[src/rtl/out_port_arb.sv]
// Output-port arbiter: QoS two-class round-robin with anti-starvation aging.
// Packets are registered on transfer and held in a single-stage output slot.
module out_port_arb #(
  parameter int unsigned PKT_W   = 23,
  parameter int unsigned N_REQ   = 5,
  parameter int unsigned AGE_MAX = 8
) (
  input  logic                   clk,
  input  logic                   rst_n,
  input  logic [N_REQ-1:0]       req_en,
  input  logic [N_REQ-1:0]       in_vld,
  output logic [N_REQ-1:0]       in_rdy,
  input  logic [N_REQ*PKT_W-1:0] in_pkt,
  output logic                   out_vld,
  input  logic                   out_rdy,
  output logic [PKT_W-1:0]       out_pkt,
  output logic [2:0]             out_src_id
);

  localparam int unsigned QosBit = PKT_W - 3;
  localparam logic [3:0]  AgeMax = 4'(AGE_MAX);
  localparam logic [2:0]  LastIdx = 3'(N_REQ - 1);

  logic             out_vld_q, out_vld_d;
  logic [PKT_W-1:0] out_pkt_q, out_pkt_d;
  logic [2:0]       src_q, src_d;
  logic [2:0]       ptr_hi_q, ptr_hi_d;
  logic [2:0]       ptr_lo_q, ptr_lo_d;
  logic [3:0]       age_q, age_d;

  logic [N_REQ-1:0] elig, hi_mask, lo_mask, cls_mask, gnt_oh;
  logic             any_hi, any_lo, age_ovr, use_hi, load_en, gnt_found, xfer;
  logic [2:0]       start_ptr, gnt_idx, gnt_nxt;
  logic [PKT_W-1:0] pkt_sel;

  // Requester eligibility and QoS class split.
  always_comb begin
    elig    = in_vld & req_en;
    hi_mask = '0;
    for (int i = 0; i < N_REQ; i++) begin
      hi_mask[i] = elig[i] & in_pkt[i*PKT_W + QosBit];
    end
    lo_mask = elig & ~hi_mask;
  end

  assign any_hi    = |hi_mask;
  assign any_lo    = |lo_mask;
  // A saturated age forces one low-class grant so low traffic cannot starve.
  assign age_ovr   = (age_q == AgeMax) && any_lo;
  assign use_hi    = any_hi && !age_ovr;
  assign cls_mask  = use_hi ? hi_mask : lo_mask;
  assign start_ptr = use_hi ? ptr_hi_q : ptr_lo_q;
  assign load_en   = !out_vld_q || out_rdy;

  // Round-robin search from the class pointer, ascending with wrap.
  always_comb begin
    logic [2:0] idx;
    gnt_found = 1'b0;
    gnt_idx   = '0;
    idx       = start_ptr;
    for (int k = 0; k < N_REQ; k++) begin
      if (!gnt_found && cls_mask[idx]) begin
        gnt_found = 1'b1;
        gnt_idx   = idx;
      end
      idx = (idx == LastIdx) ? 3'd0 : idx + 3'd1;
    end
  end

  always_comb begin
    pkt_sel = '0;
    gnt_oh  = '0;
    for (int i = 0; i < N_REQ; i++) begin
      if (gnt_idx == 3'(i)) begin
        pkt_sel   = in_pkt[i*PKT_W +: PKT_W];
        gnt_oh[i] = 1'b1;
      end
    end
  end

  assign xfer    = rst_n && load_en && gnt_found;
  assign in_rdy  = xfer ? gnt_oh : '0;
  assign gnt_nxt = (gnt_idx == LastIdx) ? 3'd0 : gnt_idx + 3'd1;

  always_comb begin
    out_vld_d = out_vld_q;
    out_pkt_d = out_pkt_q;
    src_d     = src_q;
    ptr_hi_d  = ptr_hi_q;
    ptr_lo_d  = ptr_lo_q;
    age_d     = age_q;
    if (load_en) begin
      out_vld_d = gnt_found;
      if (gnt_found) begin
        out_pkt_d = pkt_sel;
        src_d     = gnt_idx;
        if (use_hi) begin
          ptr_hi_d = gnt_nxt;
          if (any_lo && (age_q != AgeMax)) begin
            age_d = age_q + 4'd1;
          end
        end else begin
          ptr_lo_d = gnt_nxt;
          age_d    = '0;
        end
      end
    end
  end

  always_ff @(posedge clk) begin
    if (!rst_n) begin
      out_vld_q <= 1'b0;
      out_pkt_q <= '0;
      src_q     <= '0;
      ptr_hi_q  <= '0;
      ptr_lo_q  <= '0;
      age_q     <= '0;
    end else begin
      out_vld_q <= out_vld_d;
      out_pkt_q <= out_pkt_d;
      src_q     <= src_d;
      ptr_hi_q  <= ptr_hi_d;
      ptr_lo_q  <= ptr_lo_d;
      age_q     <= age_d;
    end
  end

  assign out_vld    = out_vld_q;
  assign out_pkt    = out_pkt_q;
  assign out_src_id = src_q;

endmodule
[config.mk]
export PLATFORM = asap7
export DESIGN_NAME = out_port_arb
export DESIGN_NICKNAME = d
export VERILOG_FILES = /design/src/rtl/out_port_arb.sv
export SDC_FILE = /design/constraint.sdc
export NUM_CORES = 1
export LEC_CHECK = 0
export ABC_AREA = 1
export BUFFER_PORTS_ARGS = -buffer_cell BUFx3_ASAP7_75t_R
export CORE_ASPECT_RATIO = 0.8
export CORE_MARGIN = 1.2
export CORE_UTILIZATION = 58
export CORNER = TC
export DETAILED_ROUTE_END_ITERATION = 16
export MAX_ROUTING_LAYER = M5
export PLACE_DENSITY = 0.95
export SYNTH_ARGS = -nofsm -noshare
export SYNTH_HDL_FRONTEND = slang
export SYNTH_SLANG_ARGS = --single-unit
[constraint.sdc]
# times in ps, capacitances in fF
create_clock -name clk -period 1280 [get_ports clk]
set_input_delay 128 -clock clk [delete_from_list [all_inputs] [get_ports clk]]
set_output_delay 128 -clock clk [all_outputs]
set_load 1 [all_outputs]
[asap7_excerpts/config.mk]
# From asap7/config.mk (excerpt)
# The design's config.mk overrides what is set with ?=.
export DONT_USE_CELLS          = *x1p*_ASAP7* *xp*_ASAP7*
export DONT_USE_CELLS          += SDF* ICG*
export MIN_ROUTING_LAYER       ?= M2
export MIN_CLK_ROUTING_LAYER   ?= M4
export MAX_ROUTING_LAYER       ?= M7
[asap7_excerpts/tech.lef]
# From asap7/lef/asap7_tech_1x_201209.lef (excerpt)
LAYER M2
  TYPE ROUTING ;
  DIRECTION HORIZONTAL ;
  WIDTH 0.018 ;
  PITCH 0.045 0.036 ;
END M2
LAYER M3
  TYPE ROUTING ;
  DIRECTION VERTICAL ;
  PITCH 0.036 ;
  WIDTH 0.018 ;
END M3
LAYER M4
  TYPE ROUTING ;
  DIRECTION HORIZONTAL ;
  PITCH 0.048 ;
  WIDTH 0.024 ;
END M4
LAYER M5
  TYPE ROUTING ;
  DIRECTION VERTICAL ;
  PITCH 0.048 ;
  WIDTH 0.024 ;
END M5
LAYER M6
  TYPE ROUTING ;
  DIRECTION HORIZONTAL ;
  PITCH 0.064 ;
  WIDTH 0.032 ;
END M6
LAYER M7
  TYPE ROUTING ;
  DIRECTION VERTICAL ;
  PITCH 0.064 ;
  WIDTH 0.032 ;
  TYPE ROUTING ;
  DIRECTION VERTICAL ;
END M7
# From asap7/lef/asap7sc7p5t_28_R_1x_220121a.lef (excerpt)
SITE asap7sc7p5t
  CLASS CORE ;
  SIZE 0.054 BY 0.270 ;
END asap7sc7p5t
[asap7_excerpts/setRC.tcl]
# From asap7/setRC.tcl (excerpt)
# kohm/um and fF/um, for estimates until the routed wires are extracted.
set_layer_rc -layer M2 -resistance 4.62311E-02 -capacitance 1.84542E-01
set_layer_rc -layer M3 -resistance 3.63251E-02 -capacitance 1.53955E-01
set_layer_rc -layer M4 -resistance 2.03083E-02 -capacitance 1.89434E-01
set_layer_rc -layer M5 -resistance 1.93005E-02 -capacitance 1.71593E-01
set_layer_rc -layer M6 -resistance 1.18619E-02 -capacitance 1.76146E-01
set_layer_rc -layer M7 -resistance 1.25311E-02 -capacitance 1.47030E-01
set_wire_rc -signal -resistance 3.23151E-02 -capacitance 1.73323E-01
set_wire_rc -clock -resistance 5.13971E-02 -capacitance 1.44549E-01
[asap7_excerpts/cells.lib]
/* Parts of the Liberty data used for synthesis and timing (excerpt, values as in the source). It
   holds, for a selection of cell families, the type with the most instances after synthesis (run
   1). It also covers part of the worst setup path after synthesis (run 1). Some of that path's arcs
   have their delay table, with only the index points near the path's slews and loads. Of an arc's
   conditions, only those that set its delay on the path are kept. All files have the units and
   conditions of the first. Other cells, attributes and tables are omitted. */
/* asap7/lib/NLDM/asap7sc7p5t_AO_RVT_TT_nldm_211120.lib.gz */
library (asap7sc7p5t_AO_RVT_TT_nldm_211120) {
  delay_model : table_lookup;
  capacitive_load_unit (1,ff);
  leakage_power_unit : "1pW";
  time_unit : "1ps";
  voltage_unit : "1V";
  input_threshold_pct_fall : 50;
  input_threshold_pct_rise : 50;
  nom_temperature : 25;
  nom_voltage : 0.7;
  output_threshold_pct_fall : 50;
  output_threshold_pct_rise : 50;
  slew_lower_threshold_pct_fall : 10;
  slew_lower_threshold_pct_rise : 10;
  slew_upper_threshold_pct_fall : 90;
  slew_upper_threshold_pct_rise : 90;
  operating_conditions (PVT_0P7V_25C) {
    process : 1;
    temperature : 25;
    voltage : 0.7;
  }
  lu_table_template (delay_template_7x7_x1) {
    variable_1 : input_net_transition;
    variable_2 : total_output_net_capacitance;
  }
  cell (AOI21x1_ASAP7_75t_R) {
    area : 0.11664;
    leakage_power () {
      value : 126.959;
    }
    pin (Y) {
      direction : output;
      function : "(!A1 * !B) + (!A2 * !B)";
      timing () {
        related_pin : "B";
        timing_sense : negative_unate;
        timing_type : combinational;
        when : "(A1 * !A2)";
        cell_rise (delay_template_7x7_x1) {
          index_1 ("20, 40");
          index_2 ("1.44, 2.88, 5.76");
          values ( \
            "17.9231, 23.5692, 34.8207", \
            "23.2923, 30.0869, 41.5055" \
          );
        }
      }
    }
    pin (A1) {
      direction : input;
      capacitance : 1.11252;
      rise_capacitance : 1.09883;
      fall_capacitance : 1.11252;
    }
    pin (A2) {
      direction : input;
      capacitance : 0.963289;
      rise_capacitance : 0.963289;
      fall_capacitance : 0.962465;
    }
    pin (B) {
      direction : input;
      capacitance : 1.13437;
      rise_capacitance : 1.13437;
      fall_capacitance : 1.1324;
    }
  }
}
/* asap7/lib/NLDM/asap7sc7p5t_INVBUF_RVT_TT_nldm_220122.lib.gz */
library (asap7sc7p5t_INVBUF_RVT_TT_nldm_211120) {
  lu_table_template (delay_template_7x7_x1) {
    variable_1 : input_net_transition;
    variable_2 : total_output_net_capacitance;
  }
  cell (BUFx3_ASAP7_75t_R) {
    area : 0.08748;
    pin (Y) {
      direction : output;
      function : "A";
      timing () {
        related_pin : "A";
        timing_sense : positive_unate;
        timing_type : combinational;
        cell_fall (delay_template_7x7_x1) {
          index_1 ("40, 80, 160");
          index_2 ("5.76, 11.52");
          values ( \
            "34.4179, 41.1153", \
            "43.3931, 50.3196", \
            "55.7983, 62.9923" \
          );
        }
      }
    }
    pin (A) {
      direction : input;
      capacitance : 0.62959;
      rise_capacitance : 0.62959;
      fall_capacitance : 0.629566;
    }
  }
  cell (INVx1_ASAP7_75t_R) {
    area : 0.04374;
    leakage_power () {
      value : 51.1588;
    }
    pin (Y) {
      direction : output;
      function : "!A";
    }
    pin (A) {
      direction : input;
      capacitance : 0.619928;
      rise_capacitance : 0.619928;
      fall_capacitance : 0.619647;
    }
  }
}
/* asap7/lib/NLDM/asap7sc7p5t_OA_RVT_TT_nldm_211120.lib.gz */
library (asap7sc7p5t_OA_RVT_TT_nldm_211120) {
  lu_table_template (delay_template_7x7_x1) {
    variable_1 : input_net_transition;
    variable_2 : total_output_net_capacitance;
  }
  cell (OAI21x1_ASAP7_75t_R) {
    area : 0.11664;
    pin (Y) {
      direction : output;
      function : "(!A1 * !A2) + (!B)";
      timing () {
        related_pin : "B";
        timing_sense : negative_unate;
        timing_type : combinational;
        when : "(!A1 * A2)";
        cell_fall (delay_template_7x7_x1) {
          index_1 ("10, 20, 40, 80");
          index_2 ("2.88, 5.76");
          values ( \
            "16.1018, 24.424", \
            "19.373, 27.5656", \
            "25.0625, 34.3845", \
            "32.9824, 45.1841" \
          );
        }
      }
    }
    pin (A1) {
      direction : input;
      capacitance : 1.1124;
      rise_capacitance : 1.1124;
      fall_capacitance : 1.09705;
    }
    pin (A2) {
      direction : input;
      capacitance : 0.952497;
      rise_capacitance : 0.952497;
      fall_capacitance : 0.952422;
    }
    pin (B) {
      direction : input;
      capacitance : 1.25069;
      rise_capacitance : 1.24855;
      fall_capacitance : 1.25069;
    }
  }
}
/* asap7/lib/NLDM/asap7sc7p5t_SIMPLE_RVT_TT_nldm_211120.lib.gz */
library (asap7sc7p5t_SIMPLE_RVT_TT_nldm_211120) {
  lu_table_template (delay_template_7x7_x1) {
    variable_1 : input_net_transition;
    variable_2 : total_output_net_capacitance;
  }
  cell (AND3x1_ASAP7_75t_R) {
    area : 0.08748;
    pin (Y) {
      direction : output;
      function : "(A * B * C)";
      timing () {
        related_pin : "A";
        timing_sense : positive_unate;
        timing_type : combinational;
        cell_fall (delay_template_7x7_x1) {
          index_1 ("20, 40");
          index_2 ("0.72, 1.44, 2.88");
          values ( \
            "18.9512, 21.6271, 26.5199", \
            "23.537, 26.3348, 31.3535" \
          );
        }
      }
    }
    pin (A) {
      direction : input;
      capacitance : 0.589755;
      rise_capacitance : 0.589102;
      fall_capacitance : 0.589755;
    }
    pin (B) {
      direction : input;
      capacitance : 0.553015;
      rise_capacitance : 0.553015;
      fall_capacitance : 0.541101;
    }
    pin (C) {
      direction : input;
      capacitance : 0.55229;
      rise_capacitance : 0.55229;
      fall_capacitance : 0.539277;
    }
  }
  cell (NAND2x2_ASAP7_75t_R) {
    area : 0.1458;
    pin (Y) {
      direction : output;
      function : "(!A) + (!B)";
      timing () {
        related_pin : "A";
        timing_sense : negative_unate;
        timing_type : combinational;
        cell_fall (delay_template_7x7_x1) {
          index_1 ("20, 40, 80, 160");
          index_2 ("1.44, 2.88, 5.76, 11.52");
          values ( \
            "10.524, 13.0343, 17.5274, 25.8367", \
            "13.0704, 16.1821, 21.4643, 30.6183", \
            "16.0607, 20.2998, 27.0578, 38.0637", \
            "18.7953, 24.8894, 34.2498, 48.8534" \
          );
        }
      }
    }
    pin (A) {
      direction : input;
      capacitance : 1.92205;
      rise_capacitance : 1.92205;
      fall_capacitance : 1.84754;
    }
    pin (B) {
      direction : input;
      capacitance : 2.03952;
      rise_capacitance : 2.03814;
      fall_capacitance : 2.03952;
    }
  }
  cell (NOR2x1_ASAP7_75t_R) {
    area : 0.08748;
    leakage_power () {
      value : 82.0628;
    }
    pin (Y) {
      direction : output;
      function : "(!A * !B)";
    }
    pin (A) {
      direction : input;
      capacitance : 1.00136;
      rise_capacitance : 0.963743;
      fall_capacitance : 1.00136;
    }
    pin (B) {
      direction : input;
      capacitance : 1.01718;
      rise_capacitance : 1.01718;
      fall_capacitance : 1.01471;
    }
  }
  cell (NOR2x2_ASAP7_75t_R) {
    area : 0.1458;
    pin (Y) {
      direction : output;
      function : "(!A * !B)";
      timing () {
        related_pin : "B";
        timing_sense : negative_unate;
        timing_type : combinational;
        cell_rise (delay_template_7x7_x1) {
          index_1 ("20, 40");
          index_2 ("2.88, 5.76, 11.52, 23.04");
          values ( \
            "16.01, 21.7877, 33.1574, 55.6265", \
            "20.4957, 27.949, 39.6375, 62.1807" \
          );
        }
      }
    }
    pin (A) {
      direction : input;
      capacitance : 1.93079;
      rise_capacitance : 1.86264;
      fall_capacitance : 1.93079;
    }
    pin (B) {
      direction : input;
      capacitance : 2.05083;
      rise_capacitance : 2.05083;
      fall_capacitance : 2.04352;
    }
  }
}
; ---- Use of the excerpt's cells after synthesis (run 1)
[synth_cell_usage]
columns = lib_cell, count, total_area_um2
row1 = INVx1, 124, 5.424
row2 = AOI21x1, 92, 10.731
row3 = NOR2x1, 57, 4.986
row4 = OAI21x1, 53, 6.182
row5 = AND3x1, 29, 2.537
row6 = NAND2x2, 15, 2.187
row7 = BUFx3, 11, 0.962
row8 = NOR2x2, 7, 1.021
row9 = types not in the excerpt (26), 204, 30.137
row10 = total, 592, 64.167

; ---- Worst setup path after synthesis (run 1), arc by arc
; OpenSTA, ideal clock, no wires.
[synth_path_start]
kind = input -> output
port_arrival_ps = 128.0
[synth_path_arcs]
columns = lib_cell, pins, edges, in_slew_ps, fanout, load_cap_fF, arc_delay_ps, t_out_ps
row1 = INVx1, A->Y, fall->rise, 0.0, 1, 1.29, 7.5, 135.5
row2 = NAND3x1, A->Y, rise->fall, 13.0, 3, 3.15, 16.3, 151.8
row3 = NAND2x1, B->Y, fall->rise, 25.1, 1, 1.02, 16.0, 167.8
row4 = NOR2x1, B->Y, rise->fall, 18.6, 2, 1.50, 14.6, 182.4
row5 = AOI21x1, A2->Y, fall->rise, 18.2, 7, 7.77, 41.3, 223.7
row6 = NOR2x2, B->Y, rise->fall, 72.8, 10, 11.04, 45.6, 269.3
row7 = NAND2x1, B->Y, fall->rise, 52.4, 1, 1.25, 23.6, 292.9
row8 = OAI21x1, B->Y, rise->fall, 25.6, 5, 4.32, 25.2, 318.2
row9 = AND2x2, B->Y, fall->fall, 38.2, 1, 1.10, 29.5, 347.7
row10 = OAI21x1, A1->Y, fall->rise, 9.7, 3, 2.59, 19.2, 366.8
row11 = OAI21x1, A2->Y, rise->fall, 30.7, 4, 3.56, 22.1, 388.9
row12 = AOI21x1, B->Y, fall->rise, 29.5, 4, 5.43, 36.7, 425.6
row13 = NAND2x2, A->Y, rise->fall, 55.1, 4, 5.68, 23.4, 449.1
row14 = NOR2x2, B->Y, fall->rise, 27.1, 5, 5.83, 24.1, 473.2
row15 = NAND3x1, A->Y, rise->fall, 32.8, 1, 0.95, 13.3, 486.5
row16 = NAND2x1, A->Y, fall->rise, 16.8, 5, 4.91, 31.5, 517.9
row17 = NOR3x1, B->Y, rise->fall, 50.0, 5, 4.15, 37.0, 555.0
row18 = BUFx3, A->Y, fall->fall, 42.0, 10, 9.25, 38.9, 593.9
row19 = AND3x1, A->Y, fall->fall, 25.7, 1, 1.00, 21.3, 615.2
[synth_path_end]
arrival_time_ps = 615.2
t_required_ps = 1152.0
path_slack_ps = 536.8

==> flow_summary.yaml, run 1 <==
timing:
  setup_viol: 0
  min_period_ps: 919.4
  worst_pin_slew_ps: 219.8
  fmax_ghz: 1.088
  finalCritPeriodShare_pct: 71.83
  fin_tns_setup_ps: 0
  rsz0062_at_grt: "false"
  slew_headroom_pct: 31.32
  report.final.hold_viol_count: 0
  slew_violations: 0
  fin_skew_ps: 3.759
route:
  drtIter0Drc: 36
  vias_per_cell: 6.975
  wl_m3_um: 726
  drc: 0
  ant_nets: 0
  wirelength_mm: 1.611
  top_layer: "M5"
  m4_length_um: 207
  wl_per_cell_um: 2.001
  routedLengthm2_um: 569
  vias: 5615
  firstDrtPassIters: 4
critical_path:
  crit_path_max_fanout: 51
  critPathKind: "input port to output port"
  cp.arrival_ps: 791
  cp.required_ps: 1152
  start_kind: "input port"
  r2r-start: "age_q[0]"
  critPathLaunch: "in_pkt[43]"
  cp-end-kind: "output port"
floorplanning:
  fp.dieArea_um2: 167.2
  design.core.area_um2: 107.1
  ios: 160
  dieHeight_um: 11.81
  fp-row-count: 34
  start_util_pct: 59.93
  dieWidth_um: 14.16
clock_tree:
  cts-resized-gates: 0
  numCtsBuffers: 5
  cts_buffer_depth: 2
  cts_hold_buf: 0
  clock_sinks: 37
  ctsHtreeMaxLevel: 2
  post_cts.repair.setup_buffers: 0
  path_clk_slew_ps: 21
  cts_root_buf: "BUFx4"
  clk_latency_ps: 56
  cts_tree: "built"
cells_and_area:
  area_growth_pct: 22.70
  drive_above_1_share_pct: 30.53
  layout.nets: 866
  fill_cells: 528
  antenna_cells: 0
logic_synthesis:
  synth_comb_area_leader: "simple AND/OR/NAND/NOR gates"
  synth-warning-count: 1
  synth_cells: 592
  synth_xor_area_share_pct: 0.4999
  ys_seq_area_share_pct: 16.81
  syn_nets: 720
  syn_area_um2: 64.17
  avgSynthCellArea_um2: 0.1084
  synth_simple_gate_area_share_pct: 36.31
  ys_ff_latch: 37
  synth.distinct_cells: 34
  synth_fa_ha_area_share_pct: 0.4090
  synth_compound_gate_area_share_pct: 33.33
job:
  cap_violations: 0
outcome:
  status: "completed"
global_route:
  grt-ovfl-total: 0
  grt_max_degree: 52
  grt_use_total_pct: 15.22
  grt_first_pass_wirelength_mm: 2.517
  grt_pass1_vias: 5355
worst_hold_path:
  hold_class: "register to register"
  min_from: "ptr_lo_q[1]"
place:
  io_buffers: 159
  place.gp.congestion: 0.6450
  dp_hpwl_mm: 1.330
[registers in the layout, indices dropped and copies added, names as in the netlist]
register,count
out_vld,1
ptr_lo_q,3
ptr_hi_q,3
out_src_id,3
age_q,4
out_pkt,23
[final cells by class]
cell class | instances | area, um^2 | area share (%)
sequential | 37 | 10.79 | 13.70
tap | 68 | 1.983 | 2.519
clock buffer | 6 | 0.7144 | 0.9074
timing repair buffer | 161 | 14.08 | 17.89
inverter | 131 | 5.890 | 7.481
multi-input combinational | 402 | 45.27 | 57.50
[path summary, 6_finish.rpt]
kind / slack (ps) / end / depth (start not counted)
hold reg to reg: 62 / ptr_lo_q[1] / 1
setup / recovery: 361 / in_rdy[3] / 20
hold / removal: 62 / ptr_lo_q[1] / 1
setup reg to reg: 553 / out_pkt[11] / 20
[per-layer routing]
layer,vias up,global-route usage [%]
M3,489,23.43
M5,0,3.394
M1,2194,-
M6,0,-
M2,2835,26.55
M4,97,3.356
M7,-,-
[through the flow]
| step | worst slack [ps] | util (%) | instance area, um^2 | instances | hold slack [ps] |
|---|---|---|---|---|---|
| CTS | 376.3 | 73.53 | 78.73 | 805 | 60.91 |
| detailed placement | 376.1 | 72.86 | 78.02 | 799 | 59.84 |
| global route | 335.1 | 73.53 | 78.73 | 805 | 63.85 |
| finish | 360.6 | 73.53 | 78.73 | 805 | 61.61 |
| global placement | 392.2 | 72.86 | 78.02 | 799 | 59.98 |
| floorplan | 536.8 | - | 64.17 | 592 | 56.82 |
[cell families (layout without fill, tap and decap cells)]
| logic type | count (synthesis) | in the layout |
|---|---|---|
| AO/OA/AOI/OAI | 191 | 191 |
| XOR/XNOR | 2 | 2 |
| adder cells (fa/ha/maj) | 2 | 2 |
| buffers and inverters | 153 | 298 |
| flip-flops | 37 | 37 |
| AND/OR/NAND/NOR | 207 | 207 |
[placed cells by master (no fill, tap or decap), drive strengths merged, types with 2 or more instances in the layout]
cell	instances
AO32	2
MAJ	2
AND3	32
NOR3	26
DFFHQN	37
INV	131
NAND2	53
OAI21	53
AO21	30
BUF	167
OA21	11
NAND3	20
NOR2	64
AND2	7
OR3	3
AOI21	92
[critical path, cell delays in order]
cell and delay (ps):
BUFx3 15, INVx1 10, NAND3x1 17, NAND2x1 18, NOR2x1 16, AOI21x1 43
NOR2x2 50, OAI21x1 43, AND2x2 33, OAI21x1 16, OAI21x1 28, AOI21x1 33
NAND2x2 35, NOR2x2 27, NAND3x1 24, NAND2x2 14, BUFx3 70, NAND2x2 97
NOR2x1 24, BUFx3 24
[synth_stat cells]
master	n	area (um^2)
AND2x4	1	0.1458
NOR3x1	26	4.170
INVx3	1	0.07290
OA211x2	1	0.1166
BUFx3	11	0.9623
BUFx6f	1	0.1458
OR2x2	1	0.08748
NAND3x2	1	0.2916
AO31x2	1	0.2333
AOI21x1	92	10.73
AO21x1	30	2.624
BUFx12f	2	0.5249
NOR2x1	57	4.986
INVx2	5	0.2916
XNOR2x2	1	0.1604
AND3x1	29	2.537
AO32x1	2	0.2333
OAI21x1	53	6.182
INVx5	1	0.1021
INVx1	124	5.424
OR3x1	3	0.2624
NAND3x1	19	3.047
MAJx2	2	0.2624
NAND2x2	15	2.187
DFFHQNx1	37	10.79
AND2x2	6	0.5249
AND3x4	3	0.6124
OA21x2	11	1.123
BUFx2	8	0.5832
NAND2x1	38	3.324
NOR2x2	7	1.021
XOR2x2	1	0.1604
OAI22x1	1	0.1458
AND4x1	1	0.1021
Power of run 1 is not shown: default switching activity piles up to over one toggle a cycle in this logic, so the estimate is an artifact.
==> run 2, diff against run 1 <==
--- a/config.mk
+++ b/config.mk
@@ -9,11 +9,11 @@
 export BUFFER_PORTS_ARGS = -buffer_cell BUFx3_ASAP7_75t_R
 export CORE_ASPECT_RATIO = 0.8
 export CORE_MARGIN = 1.2
-export CORE_UTILIZATION = 58
+export CORE_UTILIZATION = 48
 export CORNER = TC
 export DETAILED_ROUTE_END_ITERATION = 16
 export MAX_ROUTING_LAYER = M5
-export PLACE_DENSITY = 0.95
+export PLACE_DENSITY = 0.91
 export SYNTH_ARGS = -nofsm -noshare
 export SYNTH_HDL_FRONTEND = slang
 export SYNTH_SLANG_ARGS = --single-unit
==> constraint.sdc (replaced) <==
# times in ps, capacitances in fF
create_clock -name clk -period 830 [get_ports clk]
set_input_delay 83 -clock clk [delete_from_list [all_inputs] [get_ports clk]]
set_output_delay 83 -clock clk [all_outputs]
set_load 1 [all_outputs]
==> flow_summary.yaml, run 2 (synthesis gave the netlist of run 1 again) <==
global_route:
  grt_pass1_vias: 5040
  grt_first_pass_wirelength_mm: 2.472
  grt_max_degree: 42
  grt_use_total_pct: 12.67
  grt-ovfl-total: 0
floorplanning:
  fp.dieArea_um2: 195.3
  dieWidth_um: 15.33
  ios: 160
  start_util_pct: 49.98
  design.core.area_um2: 128.4
  dieHeight_um: 12.74
  fp-row-count: 37
cells_and_area:
  largest_reg_flops: 23
  layout_common_cells: "BUFx3 (165), INVx1 (124), AOI21x1 (92)"
  instances_no_fill: 818
  layout.nets: 871
  area_growth_pct: 24.11
  antenna_cells: 0
  drive_above_1_share_pct: 31.18
  layout_commonest_cell: "BUFx3"
  final_util_pct: 62.03
clock_tree:
  path_clk_slew_ps: 23
  clock_sinks: 37
  clk_latency_ps: 57
  cts_root_buf: "BUFx4"
  cts-resized-gates: 0
  cts_tree: "built"
  cts_buffer_depth: 2
  ctsHtreeMaxLevel: 2
  numCtsBuffers: 5
  post_cts.repair.setup_buffers: 0
  cts_hold_buf: 0
timing:
  min_period_ps: 768.2
  slew_violations: 0
  finalCritPeriodShare_pct: 92.56
  fin_skew_ps: 2.733
  fmax_ghz: 1.302
  worst_slack_ps: 61.76
  slew_headroom_pct: 33.77
  fin_tns_setup_ps: 0
  rsz0062_at_grt: "false"
  setup_viol: 0
  report.final.hold_viol_count: 0
  worst_pin_slew_ps: 211.9
critical_path:
  critPathKind: "register to output port"
  cp.arrival_ps: 685
  cp.required_ps: 747
  r2r_slack_ps: 154
  crit_path_max_fanout: 17
  start_kind: "register"
  cp-end-kind: "output port"
worst_hold_path:
  hold_class: "input port to register"
route:
  drtIter0Drc: 70
  drc: 0
  vias: 5522
  ant_nets: 0
  firstDrtPassIters: 3
  wirelength_mm: 1.562
  vias_per_cell: 6.751
  wl_per_cell_um: 1.910
place:
  place_ws_ps: 91.57
  dp_hpwl_mm: 1.315
  dp.cells: 810
  place.gp.congestion: 0.6281
  io_buffers: 159
job:
  cap_violations: 0
outcome:
  status: "completed"
-- run 2: changes by cell type in the layout (fill, tap and decap cells not counted) --
cell	delta
BUFx6f	+1
BUFx3	+4
BUFx4f	+2
-- run 2: final timing paths --
kind | from | cells past startpoint | endpoint
max | age_q[0] | 19 | in_rdy[2]
min | in_pkt[9] | 3 | out_pkt[9]
max reg2reg | age_q[0] | 20 | out_pkt[18]
min reg2reg | ptr_lo_q[1] | 1 | ptr_lo_q[1]
-- run 2: worst max-delay path, cell delays in order, from the launching register on --
cell and delay, ps:
DFFHQNx1 69, AND2x4 25, AND3x4 26, INVx2 8
AOI21x1 43, NOR2x2 52, NAND2x2 21, OAI21x1 30
AOI21x1 22, OAI21x1 23, OAI21x1 30, AOI21x1 32
NAND2x2 34, NOR2x2 27, NAND3x1 24, NAND2x2 28
BUFx3 46, INVx1 21, AND4x1 33, BUFx3 19
-- run 2: layout make-up --
type                            instances  area, um^2
Inverter                              131       5.890
Tap cell                               74       2.158
Clock buffer                            8      0.9477
Sequential cell                        37       10.79
Multi-Input combinational cell        402       45.27
Timing Repair Buffer                  166       14.58
Fill cell                             630       48.76
-- run 2: layer usage --
| layer | track usage (%) | part of all wire (%) | routed length [um] | up-vias |
|---|---|---|---|---|
| M7 | - | 0 | 0 | - |
| M6 | - | 0 | 0 | 0 |
| M5 | 3.266 | 6.0 | 94 | 0 |
| M4 | 3.276 | 13 | 202 | 118 |
| M3 | 17.24 | 43 | 664 | 401 |
| M2 | 23.91 | 38 | 600 | 2797 |
| M1 | - | - | - | 2206 |
-- run 2: metrics by stage --
step	area [um^2]	hold WS, ps
floorplan	64.17	56.82
global placement	78.69	60.65
detailed placement	78.69	60.46
CTS	79.64	45.13
global route	79.64	43.54
finish	79.64	45.21
Power of run 2 is left out for the same reason.
==> run 3, diff against run 2 <==
--- a/config.mk
+++ b/config.mk
@@ -12,7 +12,6 @@
 export CORE_UTILIZATION = 48
 export CORNER = TC
 export DETAILED_ROUTE_END_ITERATION = 16
-export MAX_ROUTING_LAYER = M5
 export PLACE_DENSITY = 0.91
 export SYNTH_ARGS = -nofsm -noshare
 export SYNTH_HDL_FRONTEND = slang
==> flow_summary.yaml, run 3 (synthesis gave the netlist of run 1 again) <==
timing:
  finalCritPeriodShare_pct: 91.36
  fin_skew_ps: 3.732
  report.final.hold_viol_count: 0
  fmax_ghz: 1.319
  setup_viol: 0
  slew_headroom_pct: 35.61
  rsz0062_at_grt: "false"
  fin_tns_setup_ps: 0
  slew_violations: 0
  worst_pin_slew_ps: 206.1
  min_period_ps: 758.3
clock_tree:
  clk_latency_ps: 57
  path_clk_slew_ps: 23
  cts_root_buf: "BUFx4"
  cts_buffer_depth: 2
  clock_sinks: 37
  numCtsBuffers: 5
  post_cts.repair.setup_buffers: 0
  cts_tree: "built"
  cts_hold_buf: 0
  ctsHtreeMaxLevel: 2
  cts-resized-gates: 0
route:
  vias_per_cell: 6.794
  drc: 0
  vias: 5551
  ant_nets: 0
  firstDrtPassIters: 4
  drtIter0Drc: 118
  wirelength_mm: 1.564
  wl_per_cell_um: 1.914
floorplanning:
  fp-row-count: 37
  fp.dieArea_um2: 195.3
  ios: 160
  dieWidth_um: 15.33
  start_util_pct: 49.98
  dieHeight_um: 12.74
  design.core.area_um2: 128.4
cells_and_area:
  layout.nets: 871
  drive_above_1_share_pct: 31.09
  fill_cells: 650
  instances_no_fill: 817
  layout_common_cells: "BUFx3 (165), INVx1 (124), AOI21x1 (92)"
  largest_reg_flops: 23
  regArea_um2: 10.79
  multi_input_area_um2: 45.27
  area_growth_pct: 23.72
  final_util_pct: 61.83
  layout_commonest_cell: "BUFx3"
  antenna_cells: 0
global_route:
  grt-ovfl-total: 0
  grt_use_total_pct: 9.794
  grt_max_degree: 42
  grt_first_pass_wirelength_mm: 2.497
  grt_pass1_vias: 5067
critical_path:
  endpoint: "in_rdy[3]"
  cp.arrival_ps: 675
  cp.required_ps: 747
  cp-end-kind: "output port"
  start_kind: "register"
  r2r_slack_ps: 157
  r2r-start: "age_q[0]"
  r2r_end: "out_pkt[11]"
  ff2ff_path_depth: 20
  critPathKind: "register to output port"
  critPathLaunch: "age_q[0]"
  crit_path_max_fanout: 16
place:
  dp_hpwl_mm: 1.328
  dp.cells: 810
  place.gp.congestion: 0.5628
  io_buffers: 159
job:
  cap_violations: 0
worst_hold_path:
  whs_path_depth: 3
  min_from: "in_pkt[4]"
  hold_class: "input port to register"
outcome:
  status: "completed"
-- run 3: area by class of cell --
cell class / instances / area share (%)
clock buffer: 7 / 0.8815
timing repair buffer: 166 / 18.37
tap: 74 / 2.718
multi-input combinational: 402 / 57.02
sequential: 37 / 13.59
inverter: 131 / 7.420
-- run 3: worst min path at each step --
stage | slack (ps) | endpoint
3_5_place_dp | 60 | ptr_lo_q[1]
3_3_place_gp | 60 | ptr_lo_q[1]
4_1_cts | 46 | out_pkt[13]
5_1_grt | 44 | out_pkt[2]
6_report | 46 | out_pkt[4]
2_1_floorplan | 57 | ptr_lo_q[1]
-- run 3: critical path, stage by stage, from the launching register on --
cell      delay [ps]
DFFHQNx1          70
AND2x4            26
AND3x4            26
INVx2              8
AOI21x1           41
NOR2x2            51
NAND2x1           26
OAI21x1           29
AND2x2            32
OAI21x1           21
OAI21x1           24
AOI21x1           39
NAND2x2           25
NOR2x2            25
NAND3x1           14
NAND2x1           52
NAND2x2           60
NOR2x1            20
BUFx3             22
-- run 3: metal layers --
metal | vias to the layer above | wire [um] | GRT usage [%] | part of all wire (%)
M1 | 2205 | - | - | -
M2 | 2820 | 584 | 23.82 | 37
M3 | 422 | 668 | 17.69 | 43
M4 | 104 | 220 | 3.440 | 14
M5 | 0 | 91 | 3.013 | 5.8
M6 | 0 | 0 | 0 | 0
M7 | - | 0 | 0 | 0
-- run 3: through the flow --
stage          hold slack, ps  setup slack, ps  area (um^2)
5_1_grt                 44.26            43.90        79.39
4_1_cts                 45.57            73.26        79.39
3_5_place_dp            59.53            97.07        78.69
6_report                46.12            71.74        79.39
3_3_place_gp            59.71            104.4        78.69
2_1_floorplan           56.82            176.8        64.17
Power of run 3 is left out for the same reason.
